## config.mk

```make
export PLATFORM = ihp-sg13g2
export DESIGN_NAME = counter8_seq_flat
export DESIGN_NICKNAME = d
export VERILOG_FILES = /design/src/rtl/counter8_seq_pkg.sv /design/src/rtl/counter8_seq_if.sv /design/src/rtl/counter8_seq.sv /design/src/flat_wrapper.sv
export SDC_FILE = /design/constraint.sdc
export NUM_CORES = 1
export LEC_CHECK = 0
export BUFFER_PORTS_ARGS = -buffer_cell sg13g2_buf_2
export CORE_MARGIN = 22
export CORE_UTILIZATION = 50
export DETAILED_ROUTE_END_ITERATION = 12
export PLACE_DENSITY = 0.75
export SLEW_MARGIN = 20
export SYNTH_ARGS = -nofsm -noshare
export SYNTH_HDL_FRONTEND = slang
export SYNTH_SLANG_ARGS = --single-unit
```

## constraint.sdc

```tcl
create_clock -name clock -period 2 [get_ports clock]
set_input_delay 0.1 -clock clock [delete_from_list [all_inputs] [get_ports clock]]
set_output_delay 0.1 -clock clock [all_outputs]
set_load 0.02 [all_outputs]
```

## src/rtl/counter8_seq_pkg.sv

```systemverilog
// Shared definitions for the counter8 sequencer: widths, FSM states, command opcodes.
package counter8_seq_pkg;

    localparam int unsigned CNT_W = 8;
    localparam int unsigned OP_W  = 2;

    // Sequencer states (3-bit encoding)
    typedef enum logic [2:0] {
        IDLE  = 3'd0,
        LOAD  = 3'd1,
        RUN   = 3'd2,
        PAUSE = 3'd3,
        DONE  = 3'd4
    } state_e;

    // Command opcodes carried on cmd_op
    typedef enum logic [OP_W-1:0] {
        CMD_START  = 2'b00,
        CMD_PAUSE  = 2'b01,
        CMD_RESUME = 2'b10,
        CMD_ABORT  = 2'b11
    } cmd_op_e;

    // Distance the counter has to travel, modulo 2**CNT_W
    function automatic logic [CNT_W-1:0] span_f(input logic [CNT_W-1:0] start_v,
                                                 input logic [CNT_W-1:0] target_v);
        return CNT_W'(target_v - start_v);
    endfunction

    // Count value one step before the target, modulo 2**CNT_W
    function automatic logic [CNT_W-1:0] pre_target_f(input logic [CNT_W-1:0] target_v);
        return CNT_W'(target_v - CNT_W'(1));
    endfunction

endpackage : counter8_seq_pkg

```

## src/rtl/counter8_seq_if.sv

```systemverilog
// Command handshake plus counter8 control/observation bundle for the sequencer.
interface counter8_seq_if
    import counter8_seq_pkg::*;
#(
    parameter int unsigned WIDTH = CNT_W
) ();

    // Command channel
    logic             cmd_valid;
    logic             cmd_ready;
    logic [OP_W-1:0]  cmd_op;
    logic [WIDTH-1:0] cmd_start;
    logic [WIDTH-1:0] cmd_target;
    logic             cmd_reload;

    // Counter8 side
    logic [WIDTH-1:0] ctr_count;
    logic [WIDTH-1:0] ctr_data;
    logic             ctr_load;
    logic             ctr_start_stop;

    // Status
    logic             busy;
    logic             done;
    logic             cmd_err;

    // Control logic / counter side
    modport master (
        output cmd_valid, cmd_op, cmd_start, cmd_target, cmd_reload, ctr_count,
        input  cmd_ready, ctr_data, ctr_load, ctr_start_stop, busy, done, cmd_err
    );

    // Sequencer side
    modport slave (
        input  cmd_valid, cmd_op, cmd_start, cmd_target, cmd_reload, ctr_count,
        output cmd_ready, ctr_data, ctr_load, ctr_start_stop, busy, done, cmd_err
    );

endinterface : counter8_seq_if

```

## src/rtl/counter8_seq.sv

```systemverilog
// Sequencer for counter8: accepts START/PAUSE/RESUME/ABORT commands, loads the start
// value, runs the counter to the programmed target (wrapping through 255) and
// optionally reloads for periodic operation.
module counter8_seq
    import counter8_seq_pkg::*;
(
    input  logic           clock,
    input  logic           clear,
    counter8_seq_if.slave  bus
);

    localparam int unsigned WIDTH = CNT_W;

    state_e           state_q;
    logic [WIDTH-1:0] start_q;
    logic [WIDTH-1:0] target_q;
    logic             reload_q;
    logic [WIDTH-1:0] data_q;
    logic             load_q;
    logic             run_q;
    logic             done_q;
    logic             err_q;

    cmd_op_e          op;
    logic             accept;
    logic             at_term;
    logic [WIDTH-1:0] span;

    // Command decode; the counter is one step short of target on the terminal edge
    assign op      = cmd_op_e'(bus.cmd_op);
    assign accept  = bus.cmd_valid && (state_q != LOAD);
    assign span    = span_f(start_q, target_q);
    assign at_term = (bus.ctr_count == pre_target_f(target_q));

    // Main sequencer FSM with registered counter controls and status pulses
    always_ff @(posedge clock or posedge clear) begin
        if (clear) begin
            state_q  <= IDLE;
            start_q  <= '0;
            target_q <= '0;
            reload_q <= 1'b0;
            data_q   <= '0;
            load_q   <= 1'b0;
            run_q    <= 1'b0;
            done_q   <= 1'b0;
            err_q    <= 1'b0;
        end else begin
            done_q <= 1'b0;
            err_q  <= 1'b0;
            case (state_q)
                IDLE, DONE: begin
                    if (accept) begin
                        case (op)
                            CMD_START: begin
                                start_q  <= bus.cmd_start;
                                target_q <= bus.cmd_target;
                                reload_q <= bus.cmd_reload;
                                data_q   <= bus.cmd_start;
                                load_q   <= 1'b1;
                                state_q  <= LOAD;
                            end
                            CMD_ABORT: begin
                                run_q   <= 1'b0;
                                load_q  <= 1'b0;
                                state_q <= IDLE;
                            end
                            default: err_q <= 1'b1;
                        endcase
                    end
                end

                LOAD: begin
                    // Counter takes data_q on this edge
                    load_q <= 1'b0;
                    if (span == '0) begin
                        done_q  <= 1'b1;
                        state_q <= DONE;
                    end else begin
                        run_q   <= 1'b1;
                        state_q <= RUN;
                    end
                end

                RUN: begin
                    if (accept && (op == CMD_ABORT)) begin
                        // Abort wins over terminal detect: no done pulse
                        run_q   <= 1'b0;
                        load_q  <= 1'b0;
                        state_q <= IDLE;
                    end else if (at_term) begin
                        // Any other command on the terminal edge is dropped as illegal
                        run_q  <= 1'b0;
                        done_q <= 1'b1;
                        if (accept) begin
                            err_q <= 1'b1;
                        end
                        if (reload_q && (span != '0)) begin
                            data_q  <= start_q;
                            load_q  <= 1'b1;
                            state_q <= LOAD;
                        end else begin
                            state_q <= DONE;
                        end
                    end else if (accept) begin
                        if (op == CMD_PAUSE) begin
                            run_q   <= 1'b0;
                            state_q <= PAUSE;
                        end else begin
                            err_q <= 1'b1;
                        end
                    end
                end

                PAUSE: begin
                    if (accept) begin
                        case (op)
                            CMD_RESUME: begin
                                run_q   <= 1'b1;
                                state_q <= RUN;
                            end
                            CMD_ABORT: begin
                                run_q   <= 1'b0;
                                load_q  <= 1'b0;
                                state_q <= IDLE;
                            end
                            default: err_q <= 1'b1;
                        endcase
                    end
                end

                default: begin
                    run_q   <= 1'b0;
                    load_q  <= 1'b0;
                    state_q <= IDLE;
                end
            endcase
        end
    end

    // Outputs: ready/busy decode the state, the rest come straight from registers
    assign bus.cmd_ready      = (state_q != LOAD);
    assign bus.busy           = (state_q == LOAD) || (state_q == RUN) || (state_q == PAUSE);
    assign bus.ctr_data       = data_q;
    assign bus.ctr_load       = load_q;
    assign bus.ctr_start_stop = run_q;
    assign bus.done           = done_q;
    assign bus.cmd_err        = err_q;

endmodule : counter8_seq

```

## src/flat_wrapper.sv

```systemverilog
// flat-port wrapper written by rule: the top's interface ports become plain ports
module counter8_seq_flat import counter8_seq_pkg::*;
  (clock, clear, bus_cmd_valid, bus_cmd_op, bus_cmd_start, bus_cmd_target, bus_cmd_reload, bus_ctr_count, bus_cmd_ready, bus_ctr_data, bus_ctr_load, bus_ctr_start_stop, bus_busy, bus_done, bus_cmd_err);
  counter8_seq_if #(.WIDTH(8)) bus_i ();
  input  logic clock;
  input  logic clear;
  input wire logic [$bits(bus_i.cmd_valid)-1:0] bus_cmd_valid;
  input wire logic [$bits(bus_i.cmd_op)-1:0] bus_cmd_op;
  input wire logic [$bits(bus_i.cmd_start)-1:0] bus_cmd_start;
  input wire logic [$bits(bus_i.cmd_target)-1:0] bus_cmd_target;
  input wire logic [$bits(bus_i.cmd_reload)-1:0] bus_cmd_reload;
  input wire logic [$bits(bus_i.ctr_count)-1:0] bus_ctr_count;
  output wire logic [$bits(bus_i.cmd_ready)-1:0] bus_cmd_ready;
  output wire logic [$bits(bus_i.ctr_data)-1:0] bus_ctr_data;
  output wire logic [$bits(bus_i.ctr_load)-1:0] bus_ctr_load;
  output wire logic [$bits(bus_i.ctr_start_stop)-1:0] bus_ctr_start_stop;
  output wire logic [$bits(bus_i.busy)-1:0] bus_busy;
  output wire logic [$bits(bus_i.done)-1:0] bus_done;
  output wire logic [$bits(bus_i.cmd_err)-1:0] bus_cmd_err;
  assign bus_i.cmd_valid = bus_cmd_valid;
  assign bus_i.cmd_op = bus_cmd_op;
  assign bus_i.cmd_start = bus_cmd_start;
  assign bus_i.cmd_target = bus_cmd_target;
  assign bus_i.cmd_reload = bus_cmd_reload;
  assign bus_i.ctr_count = bus_ctr_count;
  assign bus_cmd_ready = bus_i.cmd_ready;
  assign bus_ctr_data = bus_i.ctr_data;
  assign bus_ctr_load = bus_i.ctr_load;
  assign bus_ctr_start_stop = bus_i.ctr_start_stop;
  assign bus_busy = bus_i.busy;
  assign bus_done = bus_i.done;
  assign bus_cmd_err = bus_i.cmd_err;
  counter8_seq u_core (.clock(clock), .clear(clear), .bus(bus_i));
endmodule
```

# Yosys cells after proc, flatten, opt, wreduce, memory -nomap -nowiden

Cells that the tools add are included.
Widths: inputs -> output; s select.

Add/sub/neg operators: 2
Multipliers: 0
Div/mod/pow operators: 0
Magnitude comparators: 0
Equal/unequal tests: 24
Shifts and indexed selects: 0
Multiplexer cells: 47
Bitwise logic cells: 0
Reductions and logical operators: 18

Operators by type and width:

| kind                | number |
|---|---|
| $mux 8              | 5 |
| $mux 1              | 24 |
| $mux 3              | 8 |
| $reduce_and 6->1    | 3 |
| $pmux 8 s2          | 1 |
| $ne 2x1->1 const B  | 7 |
| $ne 3x1->1 const B  | 4 |
| $pmux 3 s2          | 2 |
| $pmux 3 s4          | 1 |
| $eq 8x8->1          | 1 |
| $logic_not 8->1     | 1 |
| $ne 4x1->1 const B  | 2 |
| $reduce_bool 8->1   | 1 |
| $sub 8x1->8 const B | 1 |
| $sub 8x8->8         | 1 |
| $reduce_and 7->1    | 1 |
| $eq 3x2->1 const B  | 2 |
| $pmux 1 s2          | 3 |
| $pmux 1 s3          | 2 |
| $reduce_or 2->1     | 3 |
| $eq 2x2->1 const B  | 2 |
| $ne 2x2->1 const B  | 2 |
| $pmux 1 s4          | 1 |
| $eq 3x1->1 const B  | 1 |
| other kinds (9)     | 12 |

Register bits: 32
Latch bits: 0
RAM bits: 0
Memory bits (read-only): 0
Input bits: 30
Output and inout bits: 14
Word-level logic and storage cells: 100
Memories: 0

# Logic depth before layout (Yosys ltp)

Gate-level depths: netlist of the first run.

Depth in word-level cells: 7
Gate-level depth with buffers: 8
Mapped depth without buffers: 7

# Least setup slack after synthesis of the first run

Ideal clock, no wire load.

Path kind: reg-to-reg
Start point: register u_core.target_q[1]
End point: register u_core.data_q[0] (netlist: u_core.bus.ctr_data[0])
Library setup time: 122 ps
Arrival: 1314 ps
Data required time: 1878 ps
Setup slack: 564 ps
Stages on the path, launching flop included: 9
Buffers on the path: 1
Period minus slack after synthesis: 1436 ps
Cell sequence: dfrbpq_1 -> or4_1 -> or3_1 -> xnor2_1 -> a221oi_1 -> nor4_1 -> o21ai_1 -> buf_4 -> mux2_1

Cells in the longest elaborated chain, start to end: 5
Elaborated cells on any way between the ends: 8
Those cells by class: add/sub: 2; eq/ne: 3; reduce/logical: 3

Ends and longest elaborated chain:

| what                           | line                   | text |
|---|---|---|
| from (decl)                    | counter8_seq.sv:16     | `logic [WIDTH-1:0] target_q;` |
| from (signal assigned)         | counter8_seq.sv:56     | `target_q <= bus.cmd_target;` |
| $sub 8x8->8                    | counter8_seq_pkg.sv:27 | `return CNT_W'(target_v - start_v);` |
| $reduce_bool 8->1              | counter8_seq.sv:97     | `if (reload_q && (span != '0)) begin` |
| $logic_and 1x1->1              | counter8_seq.sv:97     |  |
| $ne 2x1->1 (no line)           | --                     |  |
| $reduce_and 6->1 (no line) (*) | --                     |  |
| to (signal assigned)           | counter8_seq.sv:58     | `data_q <= bus.cmd_start;` |
| to (signal assigned)           | counter8_seq.sv:98     | `data_q <= start_q;` |
| to (decl)                      | counter8_seq.sv:18     | `logic [WIDTH-1:0] data_q;` |

Every way passes the cells marked *; elsewhere a longest branch is shown, timed or not.
A chain may end at the register's enable or synchronous reset.

# Worst setup path after layout of the first run

Start point: register u_core.target_q[1]
End point: register u_core.data_q[4] (netlist: u_core.bus.ctr_data[4])

Same word-level chain as after synthesis.

==> impl_metrics.ini, run 1 <==
[run_status]
outcome = finished clean

[cells_and_area]
stdcell_area_sq_um = 3850
final_layout_size_suffix_gt1_frac = 0.232
multi_input_area_sq_um = 1660
fin_nets = 269
seq_area_sq_um = 1570
area_growth_pct = 16.1
postLayoutCoreUtil = 0.598
antenna_cells = 0
fillers = 351

[timing]
fmax_mhz = 575
hold_viol_final = 0
finClkSkew_ns = 0.00612
whs_ns = 0.0621
rsz0062_at_grt = false
setup_violations = 0
drv_fanout = 0
final_max_slew_viol_count = 0
tightest_slew_ns = 0.261
finalSetupTns_ns = 0
finalCritPeriodShare = 0.870
relSlewSlack = 0.896
finalCriticalPeriod_ns = 1.74

[logic_synthesis]
synth_cell_types = 29
synth_top_cell_area_share = 0.473
yosysMostFrequentCell = mux2_1
syn_inst = 182
netlist_top_cells_area = dfrbpq_1 (47%), mux2_1 (19%), xor2_1 (3.9%)
synth_seq_area_share = 0.473
yosys.area.top_type = dfrbpq_1
postSynthAreaPerCell_sq_um = 18.2
yosysWarningCount = 1
synth_common_cells = mux2_1 (34), dfrbpq_1 (32), o21ai_1 (12)
netlist_area_sq_um = 3310
synth_seq_cells = 32
synthFlopType = dfrbpq_1
synth.net_count = 212

[worst_setup_path]
critPathKind = reg -> reg
cp_num_cells = 8
critPathTopFamily = simple AND/OR/NAND/NOR gates
cp-start-kind = flip-flop
cp.arrival_ns = 1.84
cp_slowest_cell = or4_1
r2r_cells = 8
crit_path_max_fanout = 8
critical_path_required_ns = 2.10
crit_chain = or4_1 > or3_1 > xnor2_1 > a221oi_1 > nor4_1 > o21ai_1 > buf_1 > mux2_1
r2r_setup_slack_ns = 0.26
path_buf_inv = 1
cp-end-kind = flip-flop
slowest_delay_ns = 0.25

[power]
p_sw_frac = 0.280
power_density_nw_per_um2 = 708
total_power_w = 0.00272
ir_worst_vdd_mv = 8.03
switching_power_w = 0.000763
power.sequential.fraction = 0.532
p_leak_nw = 184
p_int_w = 0.00196
clockPowerShare = 0.114
comb_power_share = 0.354

[run]
drv_cap = 0

[route]
vias = 1445
ant_nets = 0
drcViolationCount = 0
drt_iter0_drc = 29
viasPerCell = 6.10
wl_per_cell_um = 26.6
dr.pass1.iters = 4
drt-total-wl_um = 6300

[clocking]
clk_latency_ns = 0.22
cts_hold_buffers = 0
cts_tree = built
post-cts-setup-buffers = 0
clockBufferDepth = 2
clkTransAtPathRegs_ns = 0.04
clockRootBuffer = buf_4
clock-sinks = 32
cts_resized = 0
cts_made_buffers = 9
cts_max_level = 3

[min_path]
hp-class = in -> reg
whs_path_depth = 3

[floorplanning]
pin_count = 44
start_util = 0.515
dieWidth_um = 125
core_area_sq_um = 6440
die_h_um = 125
placementRows = 21
tap_cells = 0
dieArea_sq_um = 15700

[place]
gp_congestion = 0.516
placed_area_sq_um = 3720
dp_hpwl_um = 5100
numPortBuffers = 43

[global_route]
grt_pass1_wl_um = 9740
antenna_found_initial = 0
grt_util_all_layers = 0.0576
grt_pass1_vias = 1515
grt_overflow_total = 0
grt_start_max_net_pins = 9
==> worst min-delay path, stage by stage <==
cell	delay, ns
buf_2	0.08
o21ai_1	0.04
a21oi_1	0.03
==> path summary, 6_finish.rpt <==
path                                     start                      to
max                         u_core.target_q[1]  u_core.bus.ctr_data[4]
min                              bus_cmd_valid      u_core.bus.cmd_err
max reg2reg                 u_core.target_q[1]  u_core.bus.ctr_data[4]
min reg2reg                u_core.bus.ctr_load     u_core.bus.ctr_load
max in group asynchronous                clear  u_core.bus.ctr_data[2]
min in group asynchronous                clear       u_core.start_q[2]
==> flip-flops by register name, indices dropped and copies added (netlist names) <==
signal and count:
u_core.bus.cmd_err 1, u_core.bus.ctr_data 8, u_core.bus.ctr_load 1, u_core.bus.ctr_start_stop 1
u_core.bus.done 1, u_core.reload_q 1, u_core.start_q 8, u_core.state_q 3
u_core.target_q 8
==> through the flow <==
stage | setup WS [ns] | std cells
final | 0.261 | 237
after global routing | 0.0997 | 237
after CTS | 0.273 | 237
after detailed placement | 0.283 | 228
after global placement | 0.366 | 228
after floorplan | 0.564 | 182
==> cell usage in the layout, fill, tap and decap left out, drive strengths merged <==
master / n
nor4: 6
nor3: 9
or2: 2
a22oi: 2
dfrbpq: 32
nor2: 12
nand2: 7
buf: 60
nand3: 5
a21oi: 5
a221oi: 3
xnor2: 5
xor2: 9
nand2b: 3
or3: 1
inv: 8
or4: 1
o21ai: 12
nand3b: 1
a21o: 1
nand4: 1
nor2b: 9
mux2: 35
and2: 8
==> cell families after synthesis <==
family | share of synthesized area
xor gates and xnor gates | 0.0613
and+or+nand+nor | 0.177
muxes | 0.192
buffers and inverters | 0.0268
DFF | 0.473
AOI/OAI and AO/OA | 0.0700
==> power groups by stage <==
| stage | Sequential (W) | Clock [W] | Combinational [W] |
|---|---|---|---|
| 6_report | 0.00145 | 0.000310 | 0.000963 |
| 5_1_grt | 0.00149 | 0.000340 | 0.00105 |
| 4_1_cts | 0.00146 | 0.000319 | 0.000968 |
| 3_5_place_dp | 0.00147 | 0 | 0.000966 |
| 3_3_place_gp | 0.00146 | 0 | 0.000946 |
| 2_1_floorplan | 0.00147 | 0 | 0.000687 |
==> area by class of cell <==
type	count	share of cell area
Clock buffer	9	0.0339
Inverter	8	0.0113
Multi-Input combinational cell	137	0.431
Sequential cell	32	0.407
Timing Repair Buffer	51	0.116
==> layer usage <==
metal / vias up / wire (um) / GRT usage
Metal5: - / 0 / 0
Metal2: 640 / 3350 / 0.144
Metal1: 778 / - / -
Metal4: 0 / 110 / 0
Metal3: 27 / 2840 / 0.0922
No activity file was read; power rests on OpenSTA's default activity.
==> inputs of run 2 (changes only) <==
--- a/config.mk
+++ b/config.mk
@@ -5,6 +5,7 @@
 export SDC_FILE = /design/constraint.sdc
 export NUM_CORES = 1
 export LEC_CHECK = 0
+export ABC_AREA = 1
 export BUFFER_PORTS_ARGS = -buffer_cell sg13g2_buf_2
 export CORE_MARGIN = 22
 export CORE_UTILIZATION = 50
==> run 2 against run 1 <==
Utilization is 0.55 points higher. Synthesized cell count increased by 33%. Count of clock-buffer cells in the layout unchanged. Sequential power is 5% lower. First-iteration DRC count up 120%. Routed wire length down 4.0%. Maximum frequency is 7.1% higher. Worst setup slack better by 0.12 ns. Final cell count rose by 27%. Critical path type unchanged.
==> impl_metrics.ini, run 2 <==
[cells_and_area]
final_cell_mix = nand2_1 (47), buf_2 (43), nor2_1 (35)
antenna_cells = 0
final_layout_size_suffix_gt1_frac = 0.220
fin_nets = 332
area_growth_pct = 15.6
final_common_cell = nand2_1

[timing]
finalSetupTns_ns = 0
finalCriticalPeriod_ns = 1.62
finalCritPeriodShare = 0.812
tightest_slew_ns = 0.336
rsz0062_at_grt = false
hold_viol_final = 0
fmax_mhz = 616
setup_violations = 0
finClkSkew_ns = 0.00354
finalWorstSetupSlack_ns = 0.377
final_max_slew_viol_count = 0
relSlewSlack = 0.866
drv_fanout = 0

[route]
dr.pass1.iters = 4
wl_per_cell_um = 20.2
drt_iter0_drc = 65
ant_nets = 0
drt-total-wl_um = 6050
vias = 1659
viasPerCell = 5.53
drcViolationCount = 0

[place]
numPortBuffers = 43
gp_congestion = 0.504
dp_slack_ns = 0.392
dp_hpwl_um = 4940

[floorplanning]
dieArea_sq_um = 16000
die_h_um = 126
dieWidth_um = 126
placementRows = 21
pin_count = 44
start_util = 0.522
tap_cells = 0
core_area_sq_um = 6520

[power]
ir_worst_vdd_mv = 5.33
p_leak_nw = 180
power_density_nw_per_um2 = 646

[clocking]
clk_latency_ns = 0.22
clockBufferDepth = 2
clock-sinks = 32
clkTransAtPathRegs_ns = 0.04
cts_resized = 0
cts_max_level = 3
cts_made_buffers = 9
cts_tree = built
cts_hold_buffers = 0
clockRootBuffer = buf_4
post-cts-setup-buffers = 0

[logic_synthesis]
synth_cell_types = 24
yosysWarningCount = 1
yosys.area.top_type = dfrbpq_1
netlist_top_cells_area = dfrbpq_1 (46%), nand2_1 (10%), nor2_1 (7.5%)
synth_seq_area_share = 0.461
yosysMostFrequentCell = nand2_1
netlist_area_sq_um = 3400
synth_top_cell_area_share = 0.461
syn_inst = 242
synth_common_cells = nand2_1 (47), nor2_1 (35), dfrbpq_1 (32)
postSynthAreaPerCell_sq_um = 14.0
synth.net_count = 272
synth_seq_cells = 32
synthFlopType = dfrbpq_1

[global_route]
grt_util_all_layers = 0.0566
grt_overflow_total = 0
grt_pass1_vias = 1779
grt_pass1_wl_um = 9970
grt_start_max_net_pins = 9
antenna_found_initial = 0

[worst_setup_path]
timing.rr.start = u_core.target_q[1]
r2r_cells = 14
cp.arrival_ns = 1.71
critPathKind = reg -> reg
critical_path_required_ns = 2.09
cp-start-kind = flip-flop
r2r_end = u_core.bus.ctr_data[1]
crit_path_max_fanout = 8
cp-end-kind = flip-flop
r2r_setup_slack_ns = 0.38

[run]
drv_cap = 0

[min_path]
hp-start = bus_cmd_target[2]
whs_path_depth = 3
hp-class = in -> reg
hold_end = u_core.target_q[2]

[run_status]
outcome = finished clean
==> run 2: cell types whose count changed in the layout (fill, tap and decap cells not counted), moves of 5 or more <==
cell | previous run | this run
a21oi_1 | 5 | 25
and2_1 | 8 | 0
inv_1 | 8 | 27
mux2_1 | 34 | 4
nand2_1 | 7 | 47
nand3_1 | 5 | 10
nor2_1 | 11 | 35
nor2_2 | 1 | 6
nor2b_1 | 9 | 3
nor3_1 | 9 | 4
nor4_1 | 6 | 0
==> run 2: kinds of logic after synthesis <==
| kind of cell | count (synthesis) | share of synthesized area |
|---|---|---|
| DFF | 32 | 0.461 |
| muxes | 4 | 0.0214 |
| buffers and inverters | 34 | 0.0678 |
| and+or+nand+nor | 121 | 0.290 |
| xor gates and xnor gates | 13 | 0.0555 |
| AOI/OAI and AO/OA | 38 | 0.104 |
==> run 2: power breakdown <==
| group | internal, W | switching (W) | total (W) |
|---|---|---|---|
| combinational | 0.000365 | 0.000488 | 0.000852 |
| clock | 0.000164 | 0.000143 | 0.000308 |
| sequential | 0.00124 | 0.000134 | 0.00138 |
| total | 0.00177 | 0.000765 | 0.00254 |
==> run 2: worst max-delay path by stage <==
stage,from,endpoint,slack (ns),depth (start not counted)
CTS,u_core.target_q[1],u_core.bus.ctr_data[1],0.36,14
finish,u_core.target_q[1],u_core.bus.ctr_data[1],0.38,14
floorplan,u_core.target_q[1],u_core.bus.ctr_data[6],0.71,14
detailed placement,u_core.target_q[1],u_core.bus.ctr_data[1],0.39,14
global route,u_core.target_q[1],u_core.bus.ctr_data[1],0.15,14
global placement,u_core.target_q[1],u_core.bus.ctr_data[0],0.50,14
==> run 2: cell type report <==
type | instances | area, sq um
clock buffer | 9 | 131
fill | 366 | 2590
inverter | 28 | 154
multi-input combinational | 176 | 1600
sequential | 32 | 1570
timing repair buffer | 55 | 477
==> run 2: worst max-delay path, stage by stage, from the launching register on <==
cell and delay, ns:
dfrbpq_1 0.22, nor2_2 0.10, nand3_1 0.17, nand2_1 0.06, nand2_1 0.06, xnor2_1 0.07, nand2_1 0.07, nor2_2 0.06
nand2_2 0.09, nor2_2 0.09, nand2_2 0.05, nand2_2 0.07, buf_1 0.20, nor2_1 0.07, a21oi_1 0.09
==> run 2: metrics by stage <==
| stage | utilization | cell area [sq um] | cells | hold WS, ns | total power, W |
|---|---|---|---|---|---|
| final | 0.603 | 3930 | 300 | 0.0560 | 0.00254 |
| after global routing | 0.603 | 3930 | 300 | 0.0428 | 0.00271 |
| after CTS | 0.603 | 3930 | 300 | 0.0465 | 0.00255 |
| after detailed placement | 0.583 | 3800 | 291 | 0.282 | 0.00224 |
| after global placement | 0.583 | 3800 | 291 | 0.277 | 0.00222 |
| after floorplan | - | 3400 | 242 | 0.209 | 0.00198 |
==> run 2: metal layers <==
metal   global-route usage  vias to the layer above  wire (um)
Metal5                   0                        -          0
Metal4                   0                        0        129
Metal3              0.0918                       23       2810
Metal2               0.141                      721       3110
Metal1                   -                      915          -
